### config.mk
export PLATFORM = ihp-sg13g2
export DESIGN_NAME = jtag_uart_arbiter
export DESIGN_NICKNAME = d
export VERILOG_FILES = /design/src/rtl/jtag_uart_arbiter.sv
export SDC_FILE = /design/constraint.sdc
export NUM_CORES = 1
export LEC_CHECK = 0
export CELL_PAD_IN_SITES_DETAIL_PLACEMENT = 0
export CELL_PAD_IN_SITES_GLOBAL_PLACEMENT = 2
export CORE_UTILIZATION = 40
export DETAILED_ROUTE_END_ITERATION = 16
export DONT_BUFFER_PORTS = 1
export PLACE_DENSITY_LB_ADDON = 0.1
export SYNTH_ARGS = -nofsm -noshare
export SYNTH_HDL_FRONTEND = slang
export SYNTH_SLANG_ARGS = --single-unit
export TNS_END_PERCENT = 1
### constraint.sdc
create_clock -name clk_10MHz -period 3.5 [get_ports clk_10MHz]
set_input_delay 0.35 -clock clk_10MHz [delete_from_list [all_inputs] [get_ports clk_10MHz]]
set_output_delay 0.35 -clock clk_10MHz [all_outputs]
set_load 0.02 [all_outputs]
### src/rtl/jtag_uart_arbiter.sv
// Shares one JTAG UART Avalon-MM slave port between a 24-bit TX word stream
// (sent as 3 bytes, MSB first) and a periodic RX poller.
module jtag_uart_arbiter #(
  parameter int TX_DEPTH      = 8,
  parameter int POLL_INTERVAL = 64
) (
  input  logic        clk_10MHz,
  input  logic        reset,
  input  logic        tx_valid,
  input  logic [23:0] tx_data,
  output logic        tx_ready,
  output logic        rx_valid,
  output logic [7:0]  rx_byte,
  output logic        busy,
  output logic        av_address,
  output logic        av_read_n,
  output logic        av_write_n,
  output logic [31:0] av_writedata,
  input  logic [31:0] av_readdata,
  input  logic        av_waitrequest
);

  localparam int AW = $clog2(TX_DEPTH);
  localparam int PW = $clog2(POLL_INTERVAL);
  localparam logic [AW:0]   FULL_COUNT = (AW + 1)'(TX_DEPTH);
  localparam logic [PW-1:0] POLL_LAST  = PW'(POLL_INTERVAL - 1);

  typedef enum logic [1:0] {IDLE, RD_DATA, RD_CTRL, WR_BYTE} state_t;

  state_t       state;
  logic [23:0]  fifo_mem [TX_DEPTH];
  logic [AW-1:0] wr_ptr;
  logic [AW-1:0] rd_ptr;
  logic [AW:0]  count;
  logic [PW-1:0] poll_cnt;
  logic         poll_wrap;
  logic         rx_req;
  logic         tx_blocked;
  logic         last_grant_tx;
  logic [15:0]  wspace_cache;
  logic [1:0]   byte_idx;
  logic         tx_work;
  logic         push;
  logic         pop;
  logic [23:0]  head_word;
  logic [7:0]   head_bytes [4];
  logic         unused_readdata;

  assign tx_ready  = (count != FULL_COUNT);
  assign tx_work   = (count != '0);
  assign busy      = (state != IDLE) || tx_work;
  assign poll_wrap = (poll_cnt == POLL_LAST);
  assign pop       = (state == WR_BYTE) && !av_waitrequest && (byte_idx == 2'd2);
  // A push into a full FIFO is still taken when the head pops on the same edge.
  assign push      = tx_valid && (tx_ready || pop);
  assign head_word = fifo_mem[rd_ptr];
  assign unused_readdata = ^av_readdata[14:8];

  genvar gi;
  for (gi = 0; gi < 3; gi++) begin : g_lane
    assign head_bytes[gi] = head_word[23 - 8*gi -: 8];
  end
  assign head_bytes[3] = 8'h00;

  always_ff @(posedge clk_10MHz) begin
    if (push) begin
      fifo_mem[wr_ptr] <= tx_data;
    end
  end

  always_ff @(posedge clk_10MHz) begin
    if (reset) begin
      wr_ptr <= '0;
      rd_ptr <= '0;
      count  <= '0;
    end else begin
      if (push) wr_ptr <= wr_ptr + 1'b1;
      if (pop)  rd_ptr <= rd_ptr + 1'b1;
      case ({push, pop})
        2'b10:   count <= count + 1'b1;
        2'b01:   count <= count - 1'b1;
        default: count <= count;
      endcase
    end
  end

  always_ff @(posedge clk_10MHz) begin
    if (reset) begin
      state         <= IDLE;
      av_read_n     <= 1'b1;
      av_write_n    <= 1'b1;
      av_address    <= 1'b0;
      av_writedata  <= '0;
      rx_valid      <= 1'b0;
      rx_byte       <= '0;
      rx_req        <= 1'b0;
      tx_blocked    <= 1'b0;
      last_grant_tx <= 1'b1;
      wspace_cache  <= '0;
      byte_idx      <= '0;
      poll_cnt      <= '0;
    end else begin
      rx_valid <= 1'b0;
      poll_cnt <= poll_wrap ? '0 : poll_cnt + 1'b1;
      if (poll_wrap) begin
        rx_req     <= 1'b1;
        tx_blocked <= 1'b0;
      end

      case (state)
        IDLE: begin
          if (rx_req && (last_grant_tx || !tx_work)) begin
            state         <= RD_DATA;
            av_read_n     <= 1'b0;
            av_address    <= 1'b0;
            last_grant_tx <= 1'b0;
          end else if (tx_work && !tx_blocked) begin
            last_grant_tx <= 1'b1;
            if (wspace_cache == '0) begin
              state      <= RD_CTRL;
              av_read_n  <= 1'b0;
              av_address <= 1'b1;
            end else begin
              state        <= WR_BYTE;
              av_write_n   <= 1'b0;
              av_address   <= 1'b0;
              av_writedata <= {24'b0, head_bytes[byte_idx]};
            end
          end
        end

        RD_DATA: begin
          if (!av_waitrequest) begin
            state     <= IDLE;
            av_read_n <= 1'b1;
            // Keep draining while the core reports more bytes waiting.
            rx_req    <= poll_wrap || (av_readdata[31:16] != '0);
            if (av_readdata[15]) begin
              rx_byte  <= av_readdata[7:0];
              rx_valid <= 1'b1;
            end
          end
        end

        RD_CTRL: begin
          if (!av_waitrequest) begin
            state        <= IDLE;
            av_read_n    <= 1'b1;
            wspace_cache <= av_readdata[31:16];
            if (av_readdata[31:16] == '0) tx_blocked <= 1'b1;
          end
        end

        WR_BYTE: begin
          if (!av_waitrequest) begin
            state      <= IDLE;
            av_write_n <= 1'b1;
            if (wspace_cache != '0) wspace_cache <= wspace_cache - 16'd1;
            byte_idx   <= (byte_idx == 2'd2) ? 2'd0 : byte_idx + 2'd1;
          end
        end

        default: state <= IDLE;
      endcase
    end
  end

endmodule
### ihp-sg13g2_excerpts/config.mk
# From ihp-sg13g2/config.mk (excerpt)
# The design's config.mk overrides what is set with ?=.
export DONT_USE_CELLS += \
sg13g2_lgcp_1 \
sg13g2_sighold \
sg13g2_slgcp_1 \
sg13g2_dfrbp_2
export IO_PLACER_V ?= Metal2
export IO_PLACER_H ?= Metal3
export MIN_ROUTING_LAYER    ?= Metal2
export MAX_ROUTING_LAYER    ?= Metal5
### ihp-sg13g2_excerpts/tech.lef
# From ihp-sg13g2/lef/sg13g2_tech.lef (excerpt)
LAYER Metal1
  TYPE ROUTING ;
  DIRECTION HORIZONTAL ;
  PITCH 0.42 ;
  WIDTH 0.16 ;
END Metal1
LAYER Metal2
  TYPE ROUTING ;
  DIRECTION VERTICAL ;
  PITCH 0.48 ;
  WIDTH 0.20 ;
END Metal2
LAYER Metal3
  TYPE ROUTING ;
  DIRECTION HORIZONTAL ;
  PITCH 0.42 ;
  WIDTH 0.20 ;
END Metal3
LAYER Metal4
  TYPE ROUTING ;
  DIRECTION VERTICAL ;
  PITCH 0.48 ;
  WIDTH 0.20 ;
END Metal4
LAYER Metal5
  TYPE ROUTING ;
  DIRECTION HORIZONTAL ;
  PITCH 0.42 ;
  WIDTH 0.20 ;
END Metal5
# From ihp-sg13g2/lef/sg13g2_stdcell.lef (excerpt)
SITE CoreSite
  CLASS CORE ;
  SIZE 0.48 BY 3.78 ;
END CoreSite
### ihp-sg13g2_excerpts/setRC.tcl
# From ihp-sg13g2/setRC.tcl (excerpt)
# Resistance in kohm and capacitance in pF, per um of wire. Final timing uses extracted values instead.
set_layer_rc -layer Metal2 -resistance 2.53519E-03 -capacitance 1.69121E-04
set_layer_rc -layer Metal3 -resistance 1.54329E-03 -capacitance 1.82832E-04
set_layer_rc -layer Metal4 -resistance 6.31424E-04 -capacitance 1.66454E-04
set_layer_rc -layer Metal5 -resistance 6.84051E-04 -capacitance 8.57431E-05
set_wire_rc -signal -resistance 2.07259E-03 -capacitance 1.73072E-04
set_wire_rc -clock -resistance 2.48603E-03 -capacitance 1.44812E-04
### ihp-sg13g2_excerpts/cells.lib
/* Excerpt of the cell library that the flow read, with its values unchanged. Cells: for some kinds
   of gate, the type with the most total area after synthesis. Some cells of the worst setup path
   after layout are included. Some of that path's arcs have their delay table, with only the index
   points near the path's slews and loads. Where several tables fit an arc's edges, the slowest sets
   its delay; tables that set no delay on this path are left out. Further tables are examples, with
   their first few index points only. Other cells, attributes and tables are omitted. */
/* ihp-sg13g2/lib/sg13g2_stdcell_typ_1p20V_25C.lib */
library (sg13g2_stdcell_typ_1p20V_25C) {
  delay_model : table_lookup;
  capacitive_load_unit (1,pf);
  leakage_power_unit : "1pW";
  time_unit : "1ns";
  voltage_unit : "1V";
  input_threshold_pct_fall : 50;
  input_threshold_pct_rise : 50;
  nom_temperature : 25;
  nom_voltage : 1.2;
  output_threshold_pct_fall : 50;
  output_threshold_pct_rise : 50;
  slew_lower_threshold_pct_fall : 20;
  slew_lower_threshold_pct_rise : 20;
  slew_upper_threshold_pct_fall : 80;
  slew_upper_threshold_pct_rise : 80;
  operating_conditions (sg13g2_stdcell_typ_1p20V_25C) {
    process : 1;
    temperature : 25;
    voltage : 1.2;
  }
  lu_table_template (TIMING_DELAY_7x7ds1) {
    variable_1 : input_net_transition;
    variable_2 : total_output_net_capacitance;
  }
  power_lut_template (passive_POWER_7x1ds1) {
    variable_1 : input_transition_time;
  }
  cell (sg13g2_buf_1) {
    area : 7.2576;
    cell_leakage_power : 110.317;
    pin (X) {
      direction : "output";
      function : "A";
      max_capacitance : 0.3;
      timing () {
        related_pin : "A";
        timing_sense : positive_unate;
        timing_type : combinational;
        cell_fall (TIMING_DELAY_7x7ds1) {
          index_1 ("0.0186, 0.0966, 0.174");
          index_2 ("0.039, 0.0648, 0.108");
          values ( \
            "0.142774, 0.200168, 0.296146", \
            "0.177085, 0.234525, 0.330515", \
            "0.198522, 0.256115, 0.352066" \
          );
        }
      }
    }
    pin (A) {
      direction : "input";
      capacitance : 0.00226339;
      rise_capacitance : 0.00229273;
      fall_capacitance : 0.00223405;
    }
  }
  cell (sg13g2_dfrbpq_1) {
    area : 48.9888;
    cell_leakage_power : 510.516;
    pin (Q) {
      direction : "output";
      function : "IQ";
      max_capacitance : 0.3;
      timing () {
        related_pin : "CLK";
        timing_sense : non_unate;
        timing_type : rising_edge;
        cell_rise (TIMING_DELAY_7x7ds1) {
          index_1 ("0.0186, 0.0966, 0.174");
          index_2 ("0.0234, 0.039, 0.0648");
          values ( \
            "0.221556, 0.264872, 0.336742", \
            "0.259702, 0.303134, 0.374646", \
            "0.28525, 0.328671, 0.400172" \
          );
        }
      }
    }
    pin (CLK) {
      direction : "input";
      capacitance : 0.00276968;
      rise_capacitance : 0.00296935;
      fall_capacitance : 0.00253673;
      internal_power () {
        rise_power (passive_POWER_7x1ds1) {
          index_1 ("0.0186, 0.0966, 0.174");
          values ( \
            "0.0110468, 0.0106605, 0.0106869" \
          );
        }
      }
    }
    pin (D) {
      direction : "input";
      capacitance : 0.00141962;
      rise_capacitance : 0.00140953;
      fall_capacitance : 0.00142972;
    }
    pin (RESET_B) {
      direction : "input";
      capacitance : 0.00508666;
      rise_capacitance : 0.00509659;
      fall_capacitance : 0.00507838;
    }
    ff (IQ,IQN) {
      clear : "RESET_B'";
      clocked_on : "CLK";
      next_state : "D";
    }
  }
  cell (sg13g2_mux2_1) {
    area : 18.144;
    cell_leakage_power : 246.339;
    pin (X) {
      direction : "output";
      function : "(!S*A0)+(S*A1)";
      max_capacitance : 0.3;
      timing () {
        related_pin : "S";
        timing_sense : negative_unate;
        timing_type : combinational;
        when : "(A0 * !A1)";
        cell_fall (TIMING_DELAY_7x7ds1) {
          index_1 ("0.174, 0.3294, 0.6408");
          index_2 ("0.001, 0.0234");
          values ( \
            "0.193266, 0.259153", \
            "0.223782, 0.289763", \
            "0.268417, 0.334422" \
          );
        }
      }
    }
    pin (A0) {
      direction : "input";
      capacitance : 0.00278055;
      rise_capacitance : 0.00282301;
      fall_capacitance : 0.00273808;
    }
    pin (A1) {
      direction : "input";
      capacitance : 0.00288461;
      rise_capacitance : 0.0029269;
      fall_capacitance : 0.00284232;
    }
    pin (S) {
      direction : "input";
      capacitance : 0.00505031;
      rise_capacitance : 0.00509659;
      fall_capacitance : 0.00500403;
    }
  }
  cell (sg13g2_nand2_1) {
    area : 7.2576;
    cell_leakage_power : 81.2456;
    pin (Y) {
      direction : "output";
      function : "!(A*B)";
      max_capacitance : 0.3;
    }
    pin (A) {
      direction : "input";
      capacitance : 0.00288593;
      rise_capacitance : 0.00292764;
      fall_capacitance : 0.00284422;
    }
    pin (B) {
      direction : "input";
      capacitance : 0.00297812;
      rise_capacitance : 0.00309603;
      fall_capacitance : 0.0028602;
    }
  }
  cell (sg13g2_nand2b_1) {
    area : 9.072;
    pin (Y) {
      direction : "output";
      function : "!(!A_N*B)";
      max_capacitance : 0.3;
      timing () {
        related_pin : "B";
        timing_sense : negative_unate;
        timing_type : combinational;
        cell_fall (TIMING_DELAY_7x7ds1) {
          index_1 ("0.0966, 0.174");
          index_2 ("0.001, 0.0234");
          values ( \
            "0.0611691, 0.167966", \
            "0.0754259, 0.198831" \
          );
        }
      }
    }
    pin (A_N) {
      direction : "input";
      capacitance : 0.00224218;
      rise_capacitance : 0.0022721;
      fall_capacitance : 0.00221226;
    }
    pin (B) {
      direction : "input";
      capacitance : 0.00302537;
      rise_capacitance : 0.00314371;
      fall_capacitance : 0.00290704;
    }
  }
  cell (sg13g2_nor4_2) {
    area : 21.7728;
    pin (Y) {
      direction : "output";
      function : "!(A+B+C+D)";
      max_capacitance : 0.6;
      timing () {
        related_pin : "D";
        timing_sense : negative_unate;
        timing_type : combinational;
        cell_rise (TIMING_DELAY_7x7ds1) {
          index_1 ("0.0966, 0.174, 0.3294");
          index_2 ("0.001, 0.0468, 0.078, 0.1296");
          values ( \
            "0.0865372, 0.365531, 0.550956, 0.856861", \
            "0.10441, 0.392836, 0.578081, 0.88404", \
            "0.129409, 0.45039, 0.636735, 0.941819" \
          );
        }
      }
    }
    pin (A) {
      direction : "input";
      capacitance : 0.00575888;
      rise_capacitance : 0.00569235;
      fall_capacitance : 0.0058254;
    }
    pin (B) {
      direction : "input";
      capacitance : 0.00571716;
      rise_capacitance : 0.00569981;
      fall_capacitance : 0.0057345;
    }
    pin (C) {
      direction : "input";
      capacitance : 0.00567206;
      rise_capacitance : 0.00570015;
      fall_capacitance : 0.00564397;
    }
    pin (D) {
      direction : "input";
      capacitance : 0.00553397;
      rise_capacitance : 0.00571868;
      fall_capacitance : 0.00534926;
    }
  }
  cell (sg13g2_o21ai_1) {
    area : 9.072;
    pin (Y) {
      direction : "output";
      function : "!((A1+A2)*B1)";
      max_capacitance : 0.3;
      timing () {
        related_pin : "A2";
        timing_sense : negative_unate;
        timing_type : combinational;
        cell_fall (TIMING_DELAY_7x7ds1) {
          index_1 ("0.0966, 0.174");
          index_2 ("0.001, 0.0234, 0.039, 0.0648");
          values ( \
            "0.0625656, 0.168741, 0.233757, 0.340186", \
            "0.0752713, 0.197652, 0.26575, 0.373535" \
          );
        }
      }
    }
    pin (A1) {
      direction : "input";
      capacitance : 0.00337155;
      rise_capacitance : 0.00346418;
      fall_capacitance : 0.00327892;
    }
    pin (A2) {
      direction : "input";
      capacitance : 0.0033406;
      rise_capacitance : 0.00352754;
      fall_capacitance : 0.00315366;
    }
    pin (B1) {
      direction : "input";
      capacitance : 0.00320963;
      rise_capacitance : 0.00329962;
      fall_capacitance : 0.00311964;
    }
  }
}
After elaboration in Yosys (flattened, before gate mapping)
Memories as Yosys holds them, arrays and structs flattened. A register that Yosys moved wholly into a read port is not among the register bits.
Cells that the tools add are included.
{"block": "classes", "n_addsub": 7, "n_lt_le_gt_ge": 1, "n_eq_ne": 18, "muxes": 40, "bitwise_logic": 5, "n_reduce_logical": 36}
{"operator": "$mux 16", "n": 3}
{"operator": "$logic_not 16->1", "n": 2}
{"operator": "$pmux 16 s2", "n": 1}
{"operator": "$reduce_bool 16->1", "n": 2}
{"operator": "$mux 1", "n": 23}
{"operator": "$bmux 8 s2", "n": 1}
{"operator": "$mux 8", "n": 2}
{"operator": "$sub 16x1->16 const B", "n": 1}
{"operator": "$ne 2x2->1 const B", "n": 7}
{"operator": "$reduce_and 4->1", "n": 3}
{"operator": "$reduce_bool 2->1", "n": 6}
{"operator": "$eq 2x2->1 const B", "n": 4}
{"operator": "$mux 2", "n": 4}
{"operator": "$pmux 4 s2", "n": 1}
{"operator": "$add 3x1->3 const B", "n": 2}
{"operator": "$add 6x1->6 const B", "n": 1}
{"operator": "$eq 6x6->1 const B", "n": 1}
{"operator": "$mux 3", "n": 2}
{"operator": "$ne 3x3->1 const B", "n": 2}
{"operator": "$reduce_and 2->1", "n": 3}
{"operator": "$reduce_or 3->1", "n": 2}
{"operator": "$logic_and 1x1->1", "n": 5}
{"operator": "$reduce_and 5->1", "n": 1}
{"operator": "$add 4x1->4 const B", "n": 1}
{"operator": "other kinds (16)", "n": 27}
{"block": "totals", "register_bits": 59, "mem_bits_rw": 192, "inputBits": 60, "out_inout_bits": 46, "mem_count": 1}
{"name": "fifo_mem", "words": 8, "word_bits": 24, "rd": 1, "rd_clocked_by_memory_dff": 1, "write_ports": 1, "line_no": "31", "source": "logic [23:0] fifo_mem [TX_DEPTH];"}

Longest topological paths before layout
{"block": "depth", "ltp_word": 7, "mapped_depth": 9, "mapped_depth_nobuf": 6}

Least setup slack after synthesis
No wires, ideal clock.
{"block": "synth_path", "kind": "input to register", "from": "input av_waitrequest", "to": "memory fifo_mem[0][10]", "arrival_ns": 1.342, "path_slack_ns": 2.036, "path_stages": 9, "path_cell_list": "buf_8 > nand3b_1 > buf_4 > nor2_2 > o21ai_1 > nor4_2 > buf_4 > buf_8 > mux2_1"}
{"block": "synth_between", "elab_chain_cells": 7}
{"element": "from (decl)", "line_no": "20", "source": "input logic av_waitrequest"}
{"element": "$logic_not 1->1"}
{"element": "$logic_and 1x1->1 (2 in series)", "line_no": "53", "source": "assign pop = (state == WR_BYTE) && !av_waitrequest && (byte_idx == 2'd2);"}
{"element": "$logic_or 1x1->1", "line_no": "55", "source": "assign push = tx_valid && (tx_ready || pop);"}
{"element": "$logic_and 1x1->1", "line_no": "55"}
{"element": "$mux 1", "line_no": "66", "source": "if (push) begin"}
{"element": "$mux 1 (not written as such)", "line_no": "67", "source": "fifo_mem[wr_ptr] <= tx_data;"}
{"element": "to (decl)", "line_no": "31"}
No other way between the ends.

Final worst setup path
{"block": "layout_path", "from": "register byte_idx[1]", "to": "memory fifo_mem[6][10]"}
{"block": "layout_between", "elab_chain_cells": 6}
{"element": "from (decl)", "line_no": "41", "source": "logic [1:0] byte_idx;"}
{"element": "from (signal assigned)", "line_no": "159", "source": "byte_idx <= (byte_idx == 2'd2) ? 2'd0 : byte_idx + 2'd1;"}
{"element": "$eq 2x2->1", "line_no": "53"}
{"element": "$logic_and 1x1->1", "line_no": "53"}
{"element": "$logic_or 1x1->1", "line_no": "55"}
{"element": "$logic_and 1x1->1", "line_no": "55"}
{"element": "$mux 1", "line_no": "66"}
{"element": "$mux 1 (not written as such)", "line_no": "67"}
No other way between the ends.

The excerpt's cells in the synthesized netlist
{"lib_cell": "dfrbpq_1", "n": 254, "area_um2": 12443.2}
{"lib_cell": "mux2_1", "n": 212, "area_um2": 3846.5}
{"lib_cell": "buf_1", "n": 83, "area_um2": 602.4}
{"lib_cell": "nand2_1", "n": 50, "area_um2": 362.9}
{"lib_cell": "o21ai_1", "n": 35, "area_um2": 317.5}
{"lib_cell": "nor4_2", "n": 5, "area_um2": 108.9}
{"lib_cell": "nand2b_1", "n": 11, "area_um2": 99.8}
{"lib_cell": "other types (30)", "n": 330, "area_um2": 4951.0}
{"lib_cell": "all cells", "n": 980, "area_um2": 22732.1}

Worst setup path after layout, arc by arc
Loads are pin plus wire capacitance. Wire resistance can move a delay away from a plain table lookup.
{"block": "layout_launch", "kind": "register to register", "launch_clk_at_ns": 0.2961}
{"lib_cell": "dfrbpq_1", "arc": "CLK->Q", "edges": "rise->rise", "input_wire_delay_ns": 0.0000, "input_transition_ns": 0.0260, "fanout": 6, "load_pF": 0.0304, "arc_delay_ns": 0.2443, "out_arrival_ns": 0.5404}
{"lib_cell": "nand2b_1", "arc": "B->Y", "edges": "rise->fall", "input_wire_delay_ns": 0.0002, "input_transition_ns": 0.1289, "fanout": 3, "load_pF": 0.0224, "arc_delay_ns": 0.1756, "out_arrival_ns": 0.7162}
{"lib_cell": "buf_1", "arc": "A->X", "edges": "fall->fall", "input_wire_delay_ns": 0.0003, "input_transition_ns": 0.1502, "fanout": 8, "load_pF": 0.0536, "arc_delay_ns": 0.2237, "out_arrival_ns": 0.9402}
{"lib_cell": "nor2_2", "arc": "A->Y", "edges": "fall->rise", "input_wire_delay_ns": 0.0006, "input_transition_ns": 0.1705, "fanout": 4, "load_pF": 0.0230, "arc_delay_ns": 0.1579, "out_arrival_ns": 1.0987}
{"lib_cell": "o21ai_1", "arc": "A2->Y", "edges": "rise->fall", "input_wire_delay_ns": 0.0001, "input_transition_ns": 0.1508, "fanout": 4, "load_pF": 0.0326, "arc_delay_ns": 0.2280, "out_arrival_ns": 1.3268}
{"lib_cell": "nor4_2", "arc": "D->Y", "edges": "fall->rise", "input_wire_delay_ns": 0.0009, "input_transition_ns": 0.2025, "fanout": 8, "load_pF": 0.0778, "arc_delay_ns": 0.5867, "out_arrival_ns": 1.9143}
{"lib_cell": "buf_1", "arc": "A->X", "edges": "rise->rise", "input_wire_delay_ns": 0.0018, "input_transition_ns": 0.6862, "fanout": 7, "load_pF": 0.0584, "arc_delay_ns": 0.3500, "out_arrival_ns": 2.2662}
{"lib_cell": "mux2_1", "arc": "S->X", "edges": "rise->fall", "input_wire_delay_ns": 0.0011, "input_transition_ns": 0.2438, "fanout": 1, "load_pF": 0.0029, "arc_delay_ns": 0.2126, "out_arrival_ns": 2.4799}
{"block": "layout_capture", "arrival_ns": 2.4799, "t_required_ns": 3.6712, "path_slack_ns": 1.1913}

==> results.txt <==
- The run finished with clean final reports.
* Detail Route Antenna Nets: 0
- Die ar.: 74700 µm²
* Pint: 6590 µW
- The share of total power dissipated in sequential elements is 0.606.
- The initial antenna violation count came to 0.
- Clock net sink count: 254
- Number of detailed-route iterations in the first pass: 4
- After clock tree synthesis, the repair step resized 0 gates.
* Class of the most critical hold timing path: in -> reg
- Post-CTS Setup Inserts: 0
- Maximum number of pins on one net before global-route repair: 47
* Slowest stage delay, CP: 0.59 ns
- After clock tree synthesis, the clock-pin slew on the worst setup and hold paths is 0.03 ns.
- In the final timing run, aggregate negative setup slack is 0 ns.
- Area of the mapped netlist: 22700 µm²
- In the post-synthesis netlist, the biggest area contributors are dfrbpq_1 (55%), mux2_1 (17%), mux4_1 (8.0%).
* Clock Tree Root: buf_8
- Placer congestion estimate: 0.450
- Required time worst endpoint: 3.67 ns
- Non-filler instance count after layout: 1234
- Number of placement rows: 62
* Type of destination of the critical path: flop
- Flip-flop and latch count after synthesis: 254
- Die X-Extent: 273 µm
- VDD IR max: 1870 µV
- The region available for standard cell placement spans 55800 µm².
* Hold Fails Final Rpt: 0
* Sequential share of the synthesized area: 0.547
* DRC Markers: 0
* Via count of the first global-routing pass: 8168
- For this design the ratio of total power to cell area is 312 nW/µm².
* Routed Metal2 length: 21700 µm
* Maximum number of buffers from clock root to sink: 3
- Reported max-cap violation count: 0
* Unrepaired setup endpoints after global routing: false
- Global-route wire length before repair: 61000 µm
- Overflow after GRT: 0
- The die is 273 µm tall.
* Most instantiated flip-flop cell in the synthesis netlist: dfrbpq_1
- The worst setup path is of the reg -> reg kind.
- TritonCTS built the clock tree.
* Setup violation total in the final timing report: 0
- Startpoint kind of the worst setup timing path: flop
* Power share of the combinational group: 0.096
- On the final layout, the worst clock skew is 0.00837 ns.
- Of the total power, the share spent switching nets is 0.171.
- Among the stages of the critical path, the cell type that occurs most often is buf_1.
- Avg Synthesized Cell Area: 23.2 µm²
* Arr. time, crit path: 2.48 ns
- The analysis attributes to net switching a power of 1360 µW.
- The signal on the critical path passes through nand2b_1 -> buf_1 -> nor2_2 -> o21ai_1 -> nor4_2 -> buf_1 -> mux2_1.
- The routed layout has 7382 vias.
- Count leader, synth: dfrbpq_1
- Max Freq: 433 MHz
* Per-cell via count in the routed design: 5.98
- The largest individual stage delay along the critical path comes from the cell nor4_2.
- Number of buffers created by CTS: 41
* Synth top area share: 0.547
- Top cells by instance count after synthesis: dfrbpq_1 (254), mux2_1 (212), buf_1 (83)
- Measured against its own limit, the worst slew margin works out to 0.717.
* HPWL after DPL: 29700 µm
- In the detailed route, the total length drawn on Metal3 is 18500 µm.
- Taps Inserted: 0
* Total count of max-transition violations in the final report: 0
- The H-tree was split into 3 levels.
- Post-layout min period: 2.31 ns
- Overall power consumption: 7950 µW
- The final layout contains routed wiring with a total length of 40500 µm.
- Hold bufs inserted after CTS: 0
- Starting density of the core: 0.407
* Ratio of final minimum period to clock period: 0.660
* Final net count: 1295
- After technology mapping, the gate count stands at 980.
- In this run, the number of DRC markers left after iteration 0 of detailed routing was 286.
- Total of warnings raised by yosys: 1
- Clock network fraction of design power: 0.298
- The number of max-fanout violations in the final report was 0.
* Diode insertion count for antenna repair: 0
* Count of buffers from port buffering: 0
* Amount of wire on Metal4 after detailed routing: 336 µm
* Fraction of layout cells with a size suffix above 1: 0.0446
* Wirelength per Cell: 32.8 µm
- Clock insertion delay at the later pin of the skew report: 0.30 ns
* Leak Pwr: 2.04 µW
* Critical-path maximum fanout: 8
- The synthesized netlist contains 37 unique library cells.
* Ports placed on the boundary: 106
- In the global route stage, overall resource usage came out at 0.0714.
* Transition time of the tightest slew-check pin: 0.711 ns
- Area growth, synth to finish: 12.1%
* Cell type with the largest total area after synthesis: dfrbpq_1
- DP Cell Count: 1192
[registers in the layout, indices dropped and copies added (netlist names), named ones only]
name,flops
av_address,1
av_read_n,1
av_write_n,1
av_writedata,8
byte_idx,2
count,4
fifo_mem,192
last_grant_tx,1
poll_cnt,6
rd_ptr,3
rx_byte,8
rx_req,1
rx_valid,1
state,2
tx_blocked,1
wr_ptr,3
wspace_cache,16
[critical path: cells and delay by family, from the launching register on]
kind / cells / cell delay, ns
AOI/OAI and AO/OA: 1 / 0.23
and+or+nand+nor: 3 / 0.93
muxes: 1 / 0.21
DFF: 1 / 0.24
buffers and inverters: 2 / 0.57
[through the flow]
| step | hold slack, ns | worst slack [ns] | area, µm² | util |
|---|---|---|---|---|
| after floorplan | 0.270 | 2.04 | 24700 | - |
| after global placement | 0.289 | 1.12 | 23800 | 0.427 |
| after detailed placement | 0.289 | 1.09 | 23800 | 0.427 |
| after CTS | 0.0906 | 1.07 | 25500 | 0.457 |
| after global routing | 0.0828 | 0.934 | 25500 | 0.457 |
| final | 0.106 | 1.19 | 25500 | 0.457 |
[final timing paths]
check / startpoint / end / slack [ns] / depth (start not counted)
max: byte_idx[1]$_SDFFE_PP0P_ / fifo_mem[6][10]$_DFFE_PP_ / 1.19 / 7
min reg2reg: wspace_cache[7]$_SDFFE_PP0P_ / wspace_cache[7]$_SDFFE_PP0P_ / 0.29 / 2
min: reset / av_address$_SDFFE_PP0P_ / 0.11 / 1
max reg2reg: byte_idx[1]$_SDFFE_PP0P_ / fifo_mem[6][10]$_DFFE_PP_ / 1.19 / 7
[layout by cell type (no fill, tap or decap), types with 2 or more instances in the layout]
cell and instances:
buf_2 2, nor2_1 45, or3_1 4, a22oi_1 13, a21oi_2 2, nand3_1 12
nor3_1 18, or2_1 7, o21ai_1 35, buf_8 9, nand2_1 50, mux2_1 212
nor3_2 2, mux4_1 48, dfrbpq_1 254, xnor2_1 9, tiehi 254, a221oi_1 9
nor4_1 10, nor4_2 5, buf_16 32, tielo 24, nor2b_1 7, and2_1 7
buf_1 65, a21oi_1 38, a21o_1 6, nand2b_1 11, inv_1 11, xor2_1 4
or4_1 10, inv_2 2, nand4_1 11, and3_1 2, nand3b_1 2
[cell type report]
| type | count | area, µm² |
|---|---|---|
| Clock buffer | 41 | 1660 |
| Timing Repair Buffer | 67 | 490 |
| Fill cell | 3186 | 30300 |
| Multi-Input combinational cell | 581 | 8800 |
| Inverter | 12 | 67.1 |
| Tie cell | 278 | 2020 |
| Clock inverter | 1 | 7.26 |
| Sequential cell | 254 | 12400 |
[power groups by stage]
stage | Clock, µW | Sequential, µW | Combinational [µW]
6_report | 2370 | 4820 | 759
2_1_floorplan | 0 | 4780 | 698
3_3_place_gp | 0 | 4860 | 750
3_5_place_dp | 0 | 4860 | 757
4_1_cts | 2410 | 4830 | 764
5_1_grt | 2510 | 4860 | 843
[per-layer routing]
metal	share of wire	track usage	up-vias
Metal1	-	-	3970
Metal3	0.46	0.119	56
Metal4	0.0083	0.000459	0
Metal2	0.53	0.170	3356
Metal5	0	0	-
[kinds of logic (layout without fill, tap and decap cells)]
kind of cell	Yosys count	count (layout)	synth area share
xor+xnor	13	13	0.00830
mux	260	260	0.250
compound gates	103	103	0.0457
other cells	2	278	0.000639
flops	254	254	0.547
simple gates	205	205	0.0833
buf+inv	143	121	0.0650
Note: power is estimated with default switching activity, not from simulation.
